### config.mk
export PLATFORM = ihp-sg13g2
export DESIGN_NAME = reu_dma_seq_flat
export DESIGN_NICKNAME = d
export VERILOG_FILES = /design/src/rtl/reu_dma_seq_pkg.sv /design/src/rtl/reu_dma_seq_if.sv /design/src/rtl/reu_dma_seq.sv /design/src/flat_wrapper.sv
export SDC_FILE = /design/constraint.sdc
export NUM_CORES = 1
export LEC_CHECK = 0
export BUFFER_PORTS_ARGS = -buffer_cell sg13g2_buf_2
export CORE_UTILIZATION = 30
export DETAILED_ROUTE_END_ITERATION = 8
export REMOVE_ABC_BUFFERS = 1
export SKIP_LAST_GASP = 1
export SYNTH_ARGS = -nofsm -noshare
export SYNTH_HDL_FRONTEND = slang
export SYNTH_SLANG_ARGS = --single-unit
### constraint.sdc
create_clock -name PHI2 -period 2.5 [get_ports PHI2]
set_input_delay 0.5 -clock PHI2 [delete_from_list [all_inputs] [get_ports PHI2]]
set_output_delay 0.5 -clock PHI2 [all_outputs]
set_load 0.02 [all_outputs]
### src/rtl/reu_dma_seq_pkg.sv
// reu_pkg: shared types for the REU DMA sequencer.
//   xfer_e  : transfer type encoding as presented on XferType
//   state_e : sequencer state encoding
//   next_op : the state that follows a given state within one byte's sequence
package reu_pkg;

    typedef enum logic [1:0] {
        XFER_STASH  = 2'b00,   // C64 -> REU
        XFER_FETCH  = 2'b01,   // REU -> C64
        XFER_SWAP   = 2'b10,
        XFER_VERIFY = 2'b11
    } xfer_e;

    typedef enum logic [2:0] {
        ST_IDLE  = 3'd0,
        ST_START = 3'd1,
        ST_C_RD  = 3'd2,
        ST_C_WR  = 3'd3,
        ST_R_RD  = 3'd4,
        ST_R_WR  = 3'd5,
        ST_STEP  = 3'd6
    } state_e;

    // ST_START yields the first access of a byte; ST_STEP is reached after the last.
    function automatic state_e next_op(input state_e cur, input xfer_e xt);
        state_e nx;
        nx = ST_IDLE;
        case (cur)
            ST_START: nx = (xt == XFER_FETCH) ? ST_R_RD : ST_C_RD;
            ST_C_RD:  nx = (xt == XFER_STASH) ? ST_R_WR : ST_R_RD;
            ST_R_RD: begin
                case (xt)
                    XFER_FETCH: nx = ST_C_WR;
                    XFER_SWAP:  nx = ST_R_WR;
                    default:    nx = ST_STEP;
                endcase
            end
            ST_R_WR:  nx = (xt == XFER_SWAP) ? ST_C_WR : ST_STEP;
            ST_C_WR:  nx = ST_STEP;
            default:  nx = ST_IDLE;
        endcase
        return nx;
    endfunction

endpackage

### src/rtl/reu_dma_seq_if.sv
// reu_dma_seq_if: C64 bus and SDRAM port bundle of the REU DMA sequencer.
//   master : sequencer side (drives strobes, requests and write data)
//   slave  : C64 bus / SDRAM controller side
//   BA, CRD, CWD, CRE, CWE, DMA     : C64 bus available, read/write data, strobes, DMA request
//   RamReq, RamWE, RamAck, RamRD/WD : SDRAM request handshake and data
interface reu_dma_seq_if;
    logic       BA;
    logic [7:0] CRD;
    logic [7:0] CWD;
    logic       CRE;
    logic       CWE;
    logic       DMA;
    logic       RamReq;
    logic       RamWE;
    logic       RamAck;
    logic [7:0] RamRD;
    logic [7:0] RamWD;

    modport master (
        input  BA, CRD, RamAck, RamRD,
        output CWD, CRE, CWE, DMA, RamReq, RamWE, RamWD
    );

    modport slave (
        output BA, CRD, RamAck, RamRD,
        input  CWD, CRE, CWE, DMA, RamReq, RamWE, RamWD
    );
endinterface

### src/rtl/reu_dma_seq.sv
// reu_dma_seq: REU DMA byte sequencer. All state updates on the falling edge of PHI2.
// Ports:
//   PHI2, nReset          : clock (falling-edge active) and async active-low reset
//   Execute, XferType     : start request and transfer type from the register block
//   Length1               : remaining length equals one
//   bus (master)          : C64 bus and SDRAM handshake
//   IncCA/IncREUA/DecLen  : per-byte step pulses to the register block
//   XferEnd/SetEndBlock/SetFault : completion and status pulses
//   RegReset              : register-block reset, stretched one cycle past nReset
//   Busy                  : high outside IDLE
// Build option: define REU_VERIFY_STOP_EN to end a verify transfer at the first mismatch.
//
// state  | meaning
// IDLE   | waiting for Execute
// START  | DMA asserted, waiting for BA
// C_RD   | C64 read: wait BA, one-cycle CRE, capture CRD into C
// C_WR   | C64 write: wait BA, one-cycle CWE with CWD = R
// R_RD   | SDRAM read held until RamAck, capture RamRD into R
// R_WR   | SDRAM write of C held until RamAck
// STEP   | address/length step; end or restart the byte sequence
module reu_dma_seq
    import reu_pkg::*;
(
    input  logic          PHI2,
    input  logic          nReset,
    input  logic          Execute,
    input  logic [1:0]    XferType,
    input  logic          Length1,
    reu_dma_seq_if.master bus,
    output logic          IncCA,
    output logic          IncREUA,
    output logic          DecLen,
    output logic          XferEnd,
    output logic          SetEndBlock,
    output logic          SetFault,
    output logic          RegReset,
    output logic          Busy
);

    state_e     state_q, state_d, nxt;
    xfer_e      type_q, type_d;
    logic [7:0] c_q, c_d, r_q, r_d;
    logic       cre_q, cre_d, cwe_q, cwe_d;
    logic       inc_q, inc_d, fault_q, fault_d;
    logic       end_q, end_d, endblk_q, endblk_d;
    logic       reg_rst_q, reg_rst_d;
    logic       stop;

    always_ff @(negedge PHI2 or negedge nReset) begin
        if (!nReset) begin
            state_q   <= ST_IDLE;
            type_q    <= XFER_STASH;
            c_q       <= 8'h00;
            r_q       <= 8'h00;
            cre_q     <= 1'b0;
            cwe_q     <= 1'b0;
            inc_q     <= 1'b0;
            fault_q   <= 1'b0;
            end_q     <= 1'b0;
            endblk_q  <= 1'b0;
            reg_rst_q <= 1'b1;
        end else begin
            state_q   <= state_d;
            type_q    <= type_d;
            c_q       <= c_d;
            r_q       <= r_d;
            cre_q     <= cre_d;
            cwe_q     <= cwe_d;
            inc_q     <= inc_d;
            fault_q   <= fault_d;
            end_q     <= end_d;
            endblk_q  <= endblk_d;
            reg_rst_q <= reg_rst_d;
        end
    end

    always_comb begin
        state_d   = state_q;
        type_d    = type_q;
        c_d       = c_q;
        r_d       = r_q;
        cre_d     = 1'b0;
        cwe_d     = 1'b0;
        fault_d   = 1'b0;
        end_d     = 1'b0;
        endblk_d  = 1'b0;
        reg_rst_d = 1'b0;
        stop      = 1'b0;
        nxt       = next_op(state_q, type_q);

        case (state_q)
            ST_IDLE: begin
                if (Execute) begin
                    state_d = ST_START;
                    type_d  = xfer_e'(XferType);
                end
            end
            ST_START: begin
                if (bus.BA) state_d = nxt;
            end
            // The strobe is a registered cycle of its own; data is taken at its end.
            ST_C_RD: begin
                if (cre_q) begin
                    c_d     = bus.CRD;
                    state_d = nxt;
                end else if (bus.BA) begin
                    cre_d = 1'b1;
                end
            end
            ST_C_WR: begin
                if (cwe_q) state_d = nxt;
                else if (bus.BA) cwe_d = 1'b1;
            end
            ST_R_RD: begin
                if (bus.RamAck) begin
                    r_d     = bus.RamRD;
                    state_d = nxt;
                    fault_d = (type_q == XFER_VERIFY) && (bus.RamRD != c_q);
                end
            end
            ST_R_WR: begin
                if (bus.RamAck) state_d = nxt;
            end
            ST_STEP: begin
                stop = Length1;
`ifdef REU_VERIFY_STOP_EN
                if (fault_q) stop = 1'b1;
`endif
                if (stop) begin
                    state_d  = ST_IDLE;
                    end_d    = 1'b1;
                    endblk_d = Length1;
                end else begin
                    state_d = next_op(ST_START, type_q);
                end
            end
            default: state_d = ST_IDLE;
        endcase

        // Step pulses are registered on entry so they coincide with the STEP cycle.
        inc_d = (state_d == ST_STEP) && (state_q != ST_STEP);
    end

    assign Busy        = (state_q != ST_IDLE);
    assign bus.DMA     = Busy;
    assign bus.CRE     = cre_q;
    assign bus.CWE     = cwe_q;
    assign bus.CWD     = r_q;
    assign bus.RamReq  = (state_q == ST_R_RD) || (state_q == ST_R_WR);
    assign bus.RamWE   = (state_q == ST_R_WR);
    assign bus.RamWD   = c_q;
    assign IncCA       = inc_q;
    assign IncREUA     = inc_q;
    assign DecLen      = inc_q;
    assign SetFault    = fault_q;
    assign XferEnd     = end_q;
    assign SetEndBlock = endblk_q;
    assign RegReset    = reg_rst_q;

endmodule

### src/flat_wrapper.sv
// flat-port wrapper written by rule: the top's interface ports become plain ports
module reu_dma_seq_flat import reu_pkg::*;
  (PHI2, nReset, Execute, XferType, Length1, IncCA, IncREUA, DecLen, XferEnd, SetEndBlock, SetFault, RegReset, Busy, bus_BA, bus_CRD, bus_RamAck, bus_RamRD, bus_CWD, bus_CRE, bus_CWE, bus_DMA, bus_RamReq, bus_RamWE, bus_RamWD);
  reu_dma_seq_if bus_i ();
  input  logic PHI2;
  input  logic nReset;
  input  logic Execute;
  input  logic [1:0] XferType;
  input  logic Length1;
  output logic IncCA;
  output logic IncREUA;
  output logic DecLen;
  output logic XferEnd;
  output logic SetEndBlock;
  output logic SetFault;
  output logic RegReset;
  output logic Busy;
  input wire logic [$bits(bus_i.BA)-1:0] bus_BA;
  input wire logic [$bits(bus_i.CRD)-1:0] bus_CRD;
  input wire logic [$bits(bus_i.RamAck)-1:0] bus_RamAck;
  input wire logic [$bits(bus_i.RamRD)-1:0] bus_RamRD;
  output wire logic [$bits(bus_i.CWD)-1:0] bus_CWD;
  output wire logic [$bits(bus_i.CRE)-1:0] bus_CRE;
  output wire logic [$bits(bus_i.CWE)-1:0] bus_CWE;
  output wire logic [$bits(bus_i.DMA)-1:0] bus_DMA;
  output wire logic [$bits(bus_i.RamReq)-1:0] bus_RamReq;
  output wire logic [$bits(bus_i.RamWE)-1:0] bus_RamWE;
  output wire logic [$bits(bus_i.RamWD)-1:0] bus_RamWD;
  assign bus_i.BA = bus_BA;
  assign bus_i.CRD = bus_CRD;
  assign bus_i.RamAck = bus_RamAck;
  assign bus_i.RamRD = bus_RamRD;
  assign bus_CWD = bus_i.CWD;
  assign bus_CRE = bus_i.CRE;
  assign bus_CWE = bus_i.CWE;
  assign bus_DMA = bus_i.DMA;
  assign bus_RamReq = bus_i.RamReq;
  assign bus_RamWE = bus_i.RamWE;
  assign bus_RamWD = bus_i.RamWD;
  reu_dma_seq u_core (.PHI2(PHI2), .nReset(nReset), .Execute(Execute), .XferType(XferType), .Length1(Length1), .bus(bus_i), .IncCA(IncCA), .IncREUA(IncREUA), .DecLen(DecLen), .XferEnd(XferEnd), .SetEndBlock(SetEndBlock), .SetFault(SetFault), .RegReset(RegReset), .Busy(Busy));
endmodule
==> flow_metrics.env, run 1 <==
export IMPL_grt_pass1_wl_um=8000
export IMPL_nets=236
export IMPL_switching_share_pct=31.3
export IMPL_setup_ws_ps=32.5
export IMPL_vdd_drop_max_v=0.00295
export IMPL_dr_pass1_iters=4
export IMPL_root_buffer="buf_4"
export IMPL_drv_slew=0
export IMPL_die_width_um=125
export IMPL_reg2reg_slack_ps=1290
export IMPL_netlist_instances=120
export IMPL_dpl_instance_area_um2=2900
export IMPL_post_dp_hpwl_um=4010
export IMPL_vias=1090
export IMPL_grt_max_degree=9
export IMPL_hold_worst_slack_ps=303
export IMPL_routed_wirelength_um=5130
export IMPL_tritoncts="built"
export IMPL_status="completed"
export IMPL_clock_latency_ps=210
export IMPL_final_cell_mix="53 x buf_2, 35 x inv_1, 25 x dfrbpq_1"
export IMPL_wl_per_cell_um=24.3
export IMPL_gp_congestion=0.490
export IMPL_pin_count=53
export IMPL_yosys_top_cells_area="dfrbpq_1 54%, mux2_1 14%, xor2_1 4.7%"
export IMPL_final_util_pct=40.5
export IMPL_ys_flop_type="dfrbpq_1"
export IMPL_antenna_left=0
export IMPL_netSwitchingPower_mw=0.573
export IMPL_netlist_cell_type_count=29
export IMPL_place_ws_ps=39.4
export IMPL_worstPathRequired_ps=2000
export IMPL_core_area_um2=7800
export IMPL_total_leakage_power_nw=305
export IMPL_yosys_warnings=1
export IMPL_die_area_um2=15700
export IMPL_p_comb_share_pct=34.6
export IMPL_worstRegToRegCells=4
export IMPL_syn_area_um2=2450
export IMPL_drv_fanout=0
export IMPL_crit_path_max_fanout=4
export IMPL_num_antenna_cells=0
export IMPL_start_kind="flip-flop"
export IMPL_synth_seq_area_share_pct=54.0
export IMPL_cts_hold_buffers=0
export IMPL_cp_end_kind="output pin"
export IMPL_drc=0
export IMPL_viasPerCell=5.17
export IMPL_multi_input_area_um2=940
export IMPL_fin_area_um2=3160
export IMPL_ctsLongestPathBuffers=2
export IMPL_yosysTopAreaCell="dfrbpq_1"
export IMPL_area_growth_synth_to_final_pct=29.0
export IMPL_grt_usage_pct=4.67
export IMPL_port_buffers=52
export IMPL_worstMarginPinSlew_ps=423
export IMPL_fin_cells=211
export IMPL_drt_iter0_drc=85
export IMPL_synth_seq_cells=27
export IMPL_finClkSkew_ps=9.99
export IMPL_relSlewSlack_pct=83.1
export IMPL_seq_area_um2=1330
export IMPL_synthDominantCellAreaShare_pct=54.0
export IMPL_arrival_ps=1970
export IMPL_r2r_end="u_core.bus.RamWD[3]"
export IMPL_min_path_cells=1
export IMPL_final_layout_size_suffix_gt1_share_pct=31.8
export IMPL_clkPwrFrac_pct=14.1
export IMPL_setup_viol=0
export IMPL_cts_clk_slew_worst_paths_ps=30
export IMPL_internal_power_mw=1.25
export IMPL_whs_endpoint="u_core.bus.CWE"
export IMPL_finalHoldViolCount=0
export IMPL_tritoncts_num_buffers=5
export IMPL_htreeDepth=2
export IMPL_p_per_area_nw_per_um2=579
export IMPL_min_from="u_core.bus.CWE"
export IMPL_fp_row_count=23
export IMPL_hold_path_class="reg2reg"
export IMPL_p_seq_share_pct=51.4
export IMPL_synth_avg_cell_area_um2=20.4
export IMPL_start_util_pct=31.4
export IMPL_grt_pass1_vias=1184
export IMPL_path_class="reg2out"
export IMPL_placed_cells=176
export IMPL_fp_dieH_um=125
export IMPL_cap_violations=0
export IMPL_final_common_cell="buf_2"
export IMPL_r2r_start="u_core.state_q[2]"
export IMPL_clock_sinks=27
export IMPL_nWellTaps=0
export IMPL_grt_overflow_total=0
export IMPL_antenna_found_initial=0
export IMPL_grt_setup_unrepaired="yes"
export IMPL_fill_cells=496
[Yosys cell counts, drive strengths merged (2+ instances only)]
library cell,instances
o21ai,7
and2,2
nor2b,5
nand3,3
nand2,3
mux2,19
nand2b,3
nor2,5
a22oi,4
dfrbpq,27
nor4,5
inv,8
a21oi,4
nor3,3
xor2,8
buf,9
[worst max-delay path by stage]
stage                      start           endpoint  slack (ps)  cells after the start
2_1_floorplan         bus_RamAck  u_core.bus.CWD[0]        -270                      3
3_3_place_gp          bus_RamAck  u_core.bus.CWD[2]          50                      6
3_5_place_dp          bus_RamAck  u_core.bus.CWD[7]          40                      6
4_1_cts        u_core.state_q[2]          bus_RamWE          20                      3
5_1_grt        u_core.state_q[2]          bus_RamWE         -20                      3
6_report       u_core.state_q[2]          bus_RamWE          30                      3
[layout make-up]
cell class                      instances  share of cell area [%]
Tie cell                                1                   0.230
Clock inverter                         28                    4.82
Inverter                                7                    1.21
Clock buffer                            5                    2.30
Timing Repair Buffer                   68                    19.7
Sequential cell                        27                    42.0
Multi-Input combinational cell         75                    29.8
[power by group through the flow]
stage	Sequential, mW	Combinational, mW	Clock (mW)
floorplan	1.02	0.283	0.0477
global placement	0.945	0.615	0.0477
detailed placement	0.940	0.626	0.0477
CTS	0.938	0.636	0.262
global route	0.960	0.688	0.308
finish	0.939	0.632	0.257
[what timing repair did]
item	in CTS	in global routing
resized for setup	0	3
setup buffers	3	0
pin swaps	0	1
endpoints found under the setup margin	1	4
[cells by family (layout without fill, tap and decap cells)]
family / Yosys count / after routing / share of synthesized area [%]
simple gates: 32 / 32 / 13.1
flops: 27 / 27 / 54.0
mux: 19 / 19 / 14.1
buf+inv: 17 / 108 / 7.33
compound gates: 16 / 16 / 6.44
xor+xnor: 8 / 8 / 4.74
other cells: 1 / 1 / 0.296
[layer usage]
layer | track usage (%) | wire, um | vias up
Metal1 | - | - | 613
Metal2 | 11.7 | 2680 | 475
Metal3 | 7.51 | 2420 | 2
Metal4 | 0 | 33 | 0
Metal5 | 0 | 0 | -
[flip-flops by register name, summed over array words and instances, names as in the netlist]
register          count
u_core.bus.CWD        8
u_core.bus.RamWD      8
u_core.state_q        3
u_core.type_q         2
u_core.DecLen         1
u_core.RegReset       1
u_core.SetFault       1
u_core.XferEnd        1
u_core.bus.CRE        1
u_core.bus.CWE        1
[per-stage QoR]
stage               power, mW  TNS (ps)
finish                   1.83         0
detailed placement       1.61         0
CTS                      1.84         0
floorplan                1.35     -2440
global placement         1.61         0
global route             1.96     -33.9
[critical path, cell delays in order, from the launching register on]
cell and delay, ps:
dfrbpq_2 190, nor2b_2 130, and2_1 120, buf_8 80
(Power assumes the default switching activity.)
==> run 2: changes to the inputs <==
- PLACE_DENSITY: default -> 0.52
==> flow_metrics.env, run 2 (synthesis results as in run 1) <==
export IMPL_area_growth_synth_to_final_pct=27.6
export IMPL_wl_metal4_um=31
export IMPL_p_per_area_nw_per_um2=584
export IMPL_placed_cells=173
export IMPL_grt_usage_pct=4.71
export IMPL_clock_latency_ps=200
export IMPL_grt_pass1_vias=1252
export IMPL_total_leakage_power_nw=306
export IMPL_status="completed"
export IMPL_final_layout_size_suffix_gt1_share_pct=32.7
export IMPL_tritoncts="built"
export IMPL_num_antenna_cells=0
export IMPL_cap_violations=0
export IMPL_routed_wirelength_um=5240
export IMPL_wl_per_cell_um=25.2
export IMPL_vdd_drop_max_v=0.00351
export IMPL_core_area_um2=7800
export IMPL_htreeDepth=2
export IMPL_drv_slew=0
export IMPL_place_ws_ps=10.4
export IMPL_ctsLongestPathBuffers=2
export IMPL_dpl_instance_area_um2=2880
export IMPL_nets=233
export IMPL_metal3_usage_pct=7.87
export IMPL_grt_setup_unrepaired="yes"
export IMPL_use_metal2_pct=11.4
export IMPL_nWellTaps=0
export IMPL_start_kind="flip-flop"
export IMPL_gp_congestion=0.496
export IMPL_fin_area_um2=3120
export IMPL_post_dp_hpwl_um=4120
export IMPL_tritoncts_num_buffers=5
export IMPL_cts_clk_slew_worst_paths_ps=30
export IMPL_busiest_layer="Metal2"
export IMPL_grtUsagemetal4_pct=0
export IMPL_pin_count=53
export IMPL_worstPathRequired_ps=2000
export IMPL_setup_ws_ps=41.8
export IMPL_vias=1133
export IMPL_fp_row_count=23
export IMPL_fill_cells=508
export IMPL_crit_path_max_fanout=5
export IMPL_finClkSkew_ps=7.40
export IMPL_viasPerCell=5.45
export IMPL_drc=0
export IMPL_drt_iter0_drc=32
export IMPL_setup_viol=0
export IMPL_path_class="reg2out"
export IMPL_root_buffer="buf_4"
export IMPL_grt_overflow_total=0
export IMPL_drv_fanout=0
export IMPL_final_cell_mix="55 x buf_2, 35 x inv_1, 25 x dfrbpq_1"
export IMPL_hold_path_class="reg2reg"
export IMPL_clock_sinks=27
export IMPL_cts_hold_buffers=0
export IMPL_grt_pass1_wl_um=8070
export IMPL_drt_metal2_wl_um=2750
export IMPL_worstMarginPinSlew_ps=419
export IMPL_route_metal3_wl_um=2430
export IMPL_antenna_left=0
export IMPL_port_buffers=52
export IMPL_arrival_ps=1960
export IMPL_antenna_found_initial=0
export IMPL_die_width_um=125
export IMPL_fin_cells=208
export IMPL_dr_pass1_iters=5
export IMPL_fp_dieH_um=125
export IMPL_grt_max_degree=9
export IMPL_relSlewSlack_pct=83.3
export IMPL_start_util_pct=31.4
export IMPL_final_common_cell="buf_2"
export IMPL_cp_end_kind="output pin"
export IMPL_die_area_um2=15700
export IMPL_finalHoldViolCount=0
-- run 2: final cells by class --
type,count,area (um2),share of cell area (%)
tie,1,7.26,0.232
clock inverter,28,152,4.88
timing repair buffer,65,588,18.8
multi-input combinational,75,940,30.1
sequential,27,1330,42.5
inverter,7,38.1,1.22
clock buffer,5,72.6,2.32
-- run 2: layer usage --
metal | part of all wire, % | up-vias
Metal3 | 46 | 11
Metal1 | - | 611
Metal2 | 53 | 509
Metal5 | 0.40 | -
Metal4 | 0.59 | 2
-- run 2: metrics by stage --
step / utilization, % / power (mW) / hold WS, ps / setup TNS, ps
after floorplan: - / 1.35 / 304 / -2440
after global placement: 36.9 / 1.60 / 302 / 0
after detailed placement: 36.9 / 1.61 / 294 / 0
after CTS: 39.9 / 1.83 / 302 / 0
after global routing: 40.0 / 1.94 / 321 / -20.8
final: 40.0 / 1.83 / 296 / 0
-- run 2: critical path: stages, from the launching register on --
cell and delay (ps):
dfrbpq_2 210, or3_2 190, buf_2 110
-- run 2: final timing paths --
kind | startpoint | endpoint | slack, ps | cells after the start
max | u_core.state_q[0] | bus_DMA | 40 | 2
min reg2reg | u_core.bus.CWE | u_core.bus.CWE | 300 | 1
min | u_core.bus.CWE | u_core.bus.CWE | 300 | 1
min in group asynchronous | nReset | u_core.bus.CWD[1] | 1800 | 1
max in group asynchronous | nReset | u_core.SetFault | 500 | 2
max reg2reg | u_core.state_q[2] | u_core.bus.RamWD[1] | 1290 | 4
-- run 2: power by group --
group / internal, mW / switching (mW)
Combinational: 0.300 / 0.328
Sequential: 0.840 / 0.0947
Clock: 0.109 / 0.152
Total: 1.25 / 0.575
-- run 2: what timing repair did --
action                                  in CTS  in global routing
endpoints found under the setup margin       3                  4
setup buffers                                2                  1
hold endpoints to repair                     0                  0
pin swaps                                    0                  0
gates resized for setup                      1                  1
==> run 3: changes to the inputs <==
- clock period: 2.5 -> 2.4 ns (I/O delays scaled with it)
==> flow_metrics.env, run 3 (synthesis results as in run 1) <==
export IMPL_status="completed"
export IMPL_cp_end_kind="output pin"
export IMPL_grt_max_degree=9
export IMPL_antenna_found_initial=0
export IMPL_vias=1142
export IMPL_start_kind="flip-flop"
export IMPL_crit_cells=2
export IMPL_hold_path_class="reg2reg"
export IMPL_vdd_drop_max_v=0.00718
export IMPL_clock_latency_ps=200
export IMPL_grt_overflow_total=0
export IMPL_post_dp_hpwl_um=4200
export IMPL_tritoncts_num_buffers=5
export IMPL_arrival_ps=1910
export IMPL_path_class="reg2out"
export IMPL_p_per_area_nw_per_um2=605
export IMPL_worstRegToRegCells=8
export IMPL_tritoncts="built"
export IMPL_routed_wirelength_um=5340
export IMPL_switching_share_pct=31.5
export IMPL_crit_chain="or3_2 > buf_2"
export IMPL_antenna_left=0
export IMPL_final_cell_mix="54 x buf_2, 35 x inv_1, 25 x dfrbpq_1"
export IMPL_fill_cells=510
export IMPL_dr_pass1_iters=4
export IMPL_p_comb_share_pct=35.0
export IMPL_root_buffer="buf_4"
export IMPL_start_util_pct=31.4
export IMPL_gp_congestion=0.497
export IMPL_setup_viol=0
export IMPL_fp_row_count=23
export IMPL_fp_dieH_um=125
export IMPL_min_path_cells=1
export IMPL_grt_pass1_wl_um=8170
export IMPL_clkPwrFrac_pct=14.0
export IMPL_die_width_um=125
export IMPL_cts_clk_slew_worst_paths_ps=30
export IMPL_area_growth_synth_to_final_pct=29.0
export IMPL_port_buffers=52
export IMPL_relSlewSlack_pct=83.2
export IMPL_drt_metal2_wl_um=2720
export IMPL_grt_pass1_vias=1253
export IMPL_drc=0
export IMPL_drt_iter0_drc=61
export IMPL_clock_sinks=27
export IMPL_total_leakage_power_nw=302
export IMPL_drv_slew=0
export IMPL_placed_cells=174
export IMPL_cpPeakStageDelay_ps=210
export IMPL_internal_power_mw=1.31
export IMPL_nets=236
export IMPL_route_metal3_wl_um=2520
export IMPL_worstPathRequired_ps=1920
export IMPL_multi_input_area_um2=940
export IMPL_worstMarginPinSlew_ps=422
export IMPL_die_area_um2=15700
export IMPL_netSwitchingPower_mw=0.602
export IMPL_tns_ps=0
export IMPL_crit_path_max_fanout=3
export IMPL_viasPerCell=5.41
export IMPL_finalHoldViolCount=0
export IMPL_core_area_um2=7800
export IMPL_wl_metal4_um=106
export IMPL_num_antenna_cells=0
export IMPL_grt_usage_pct=4.76
export IMPL_cap_violations=0
export IMPL_p_seq_share_pct=51.0
export IMPL_critPathTopFamily="simple AND/OR/NAND/NOR gates"
export IMPL_ctsLongestPathBuffers=2
export IMPL_pin_count=53
export IMPL_critPathSlowestCell="or3_2"
export IMPL_final_util_pct=40.5
export IMPL_seq_area_um2=1330
export IMPL_final_common_cell="buf_2"
export IMPL_grt_setup_unrepaired="yes"
export IMPL_finClkSkew_ps=10.1
export IMPL_critPathBufInv=1
export IMPL_drv_fanout=0
export IMPL_htreeDepth=2
export IMPL_wl_per_cell_um=25.3
export IMPL_nWellTaps=0
export IMPL_final_layout_size_suffix_gt1_share_pct=32.2
export IMPL_fin_cells=211
run 3: cell types whose count changed in the layout (fill, tap and decap cells not counted):
| cell | change |
|---|---|
| buf_1 | +3 |
| buf_2 | -1 |
| buf_8 | +1 |
run 3: cell type report:
class / instances / share of cell area, %
clock buffer: 5 / 2.30
clock inverter: 28 / 4.82
inverter: 7 / 1.21
multi-input combinational: 75 / 29.7
sequential: 27 / 42.0
tie: 1 / 0.230
timing repair buffer: 68 / 19.7
run 3: metrics by stage:
stage               power (mW)  setup slack (ps)  hold WS [ps]  cell area (um2)
finish                    1.91              13.6           292             3160
global route              2.04             -33.7           318             3160
CTS                       1.91             -2.59           302             3130
detailed placement        1.68             -30.2           293             2890
global placement          1.67              11.1           302             2890
floorplan                 1.41              -303           304             2310
run 3: worst paths after layout:
kind	endpoint	slack (ps)	from
max	bus_DMA	10	u_core.state_q[1]
min	u_core.bus.CWE	290	u_core.bus.CWE
max reg2reg	u_core.DecLen	1120	u_core.state_q[0]
min reg2reg	u_core.bus.CWE	290	u_core.bus.CWE
max in group asynchronous	u_core.SetFault	470	nReset
min in group asynchronous	u_core.bus.CWD[7]	1730	nReset
run 3: per-layer routing:
metal | part of all wire (%) | track usage [%] | vias up
Metal2 | 51 | 11.3 | 512
Metal1 | - | - | 612
Metal4 | 2.0 | 0 | 0
Metal5 | 0 | 0 | -
Metal3 | 47 | 8.10 | 18
run 3: power by group through the flow:
stage	registers, mW	logic (mW)	clock network [mW]
after floorplan	1.06	0.295	0.0497
after global placement	0.981	0.640	0.0497
after detailed placement	0.981	0.648	0.0497
after CTS	0.979	0.663	0.271
after global routing	0.992	0.726	0.320
final	0.975	0.669	0.268
run 3: timing repair:
| item | 4_1_cts | 5_1_grt |
|---|---|---|
| resized for setup | 2 | 1 |
| setup buffers | 3 | 2 |
| hold buffers | 0 | 0 |
| endpoints found under the hold margin | 0 | 0 |
| setup endpoints to repair | 3 | 4 |
| pin swaps | 0 | 1 |
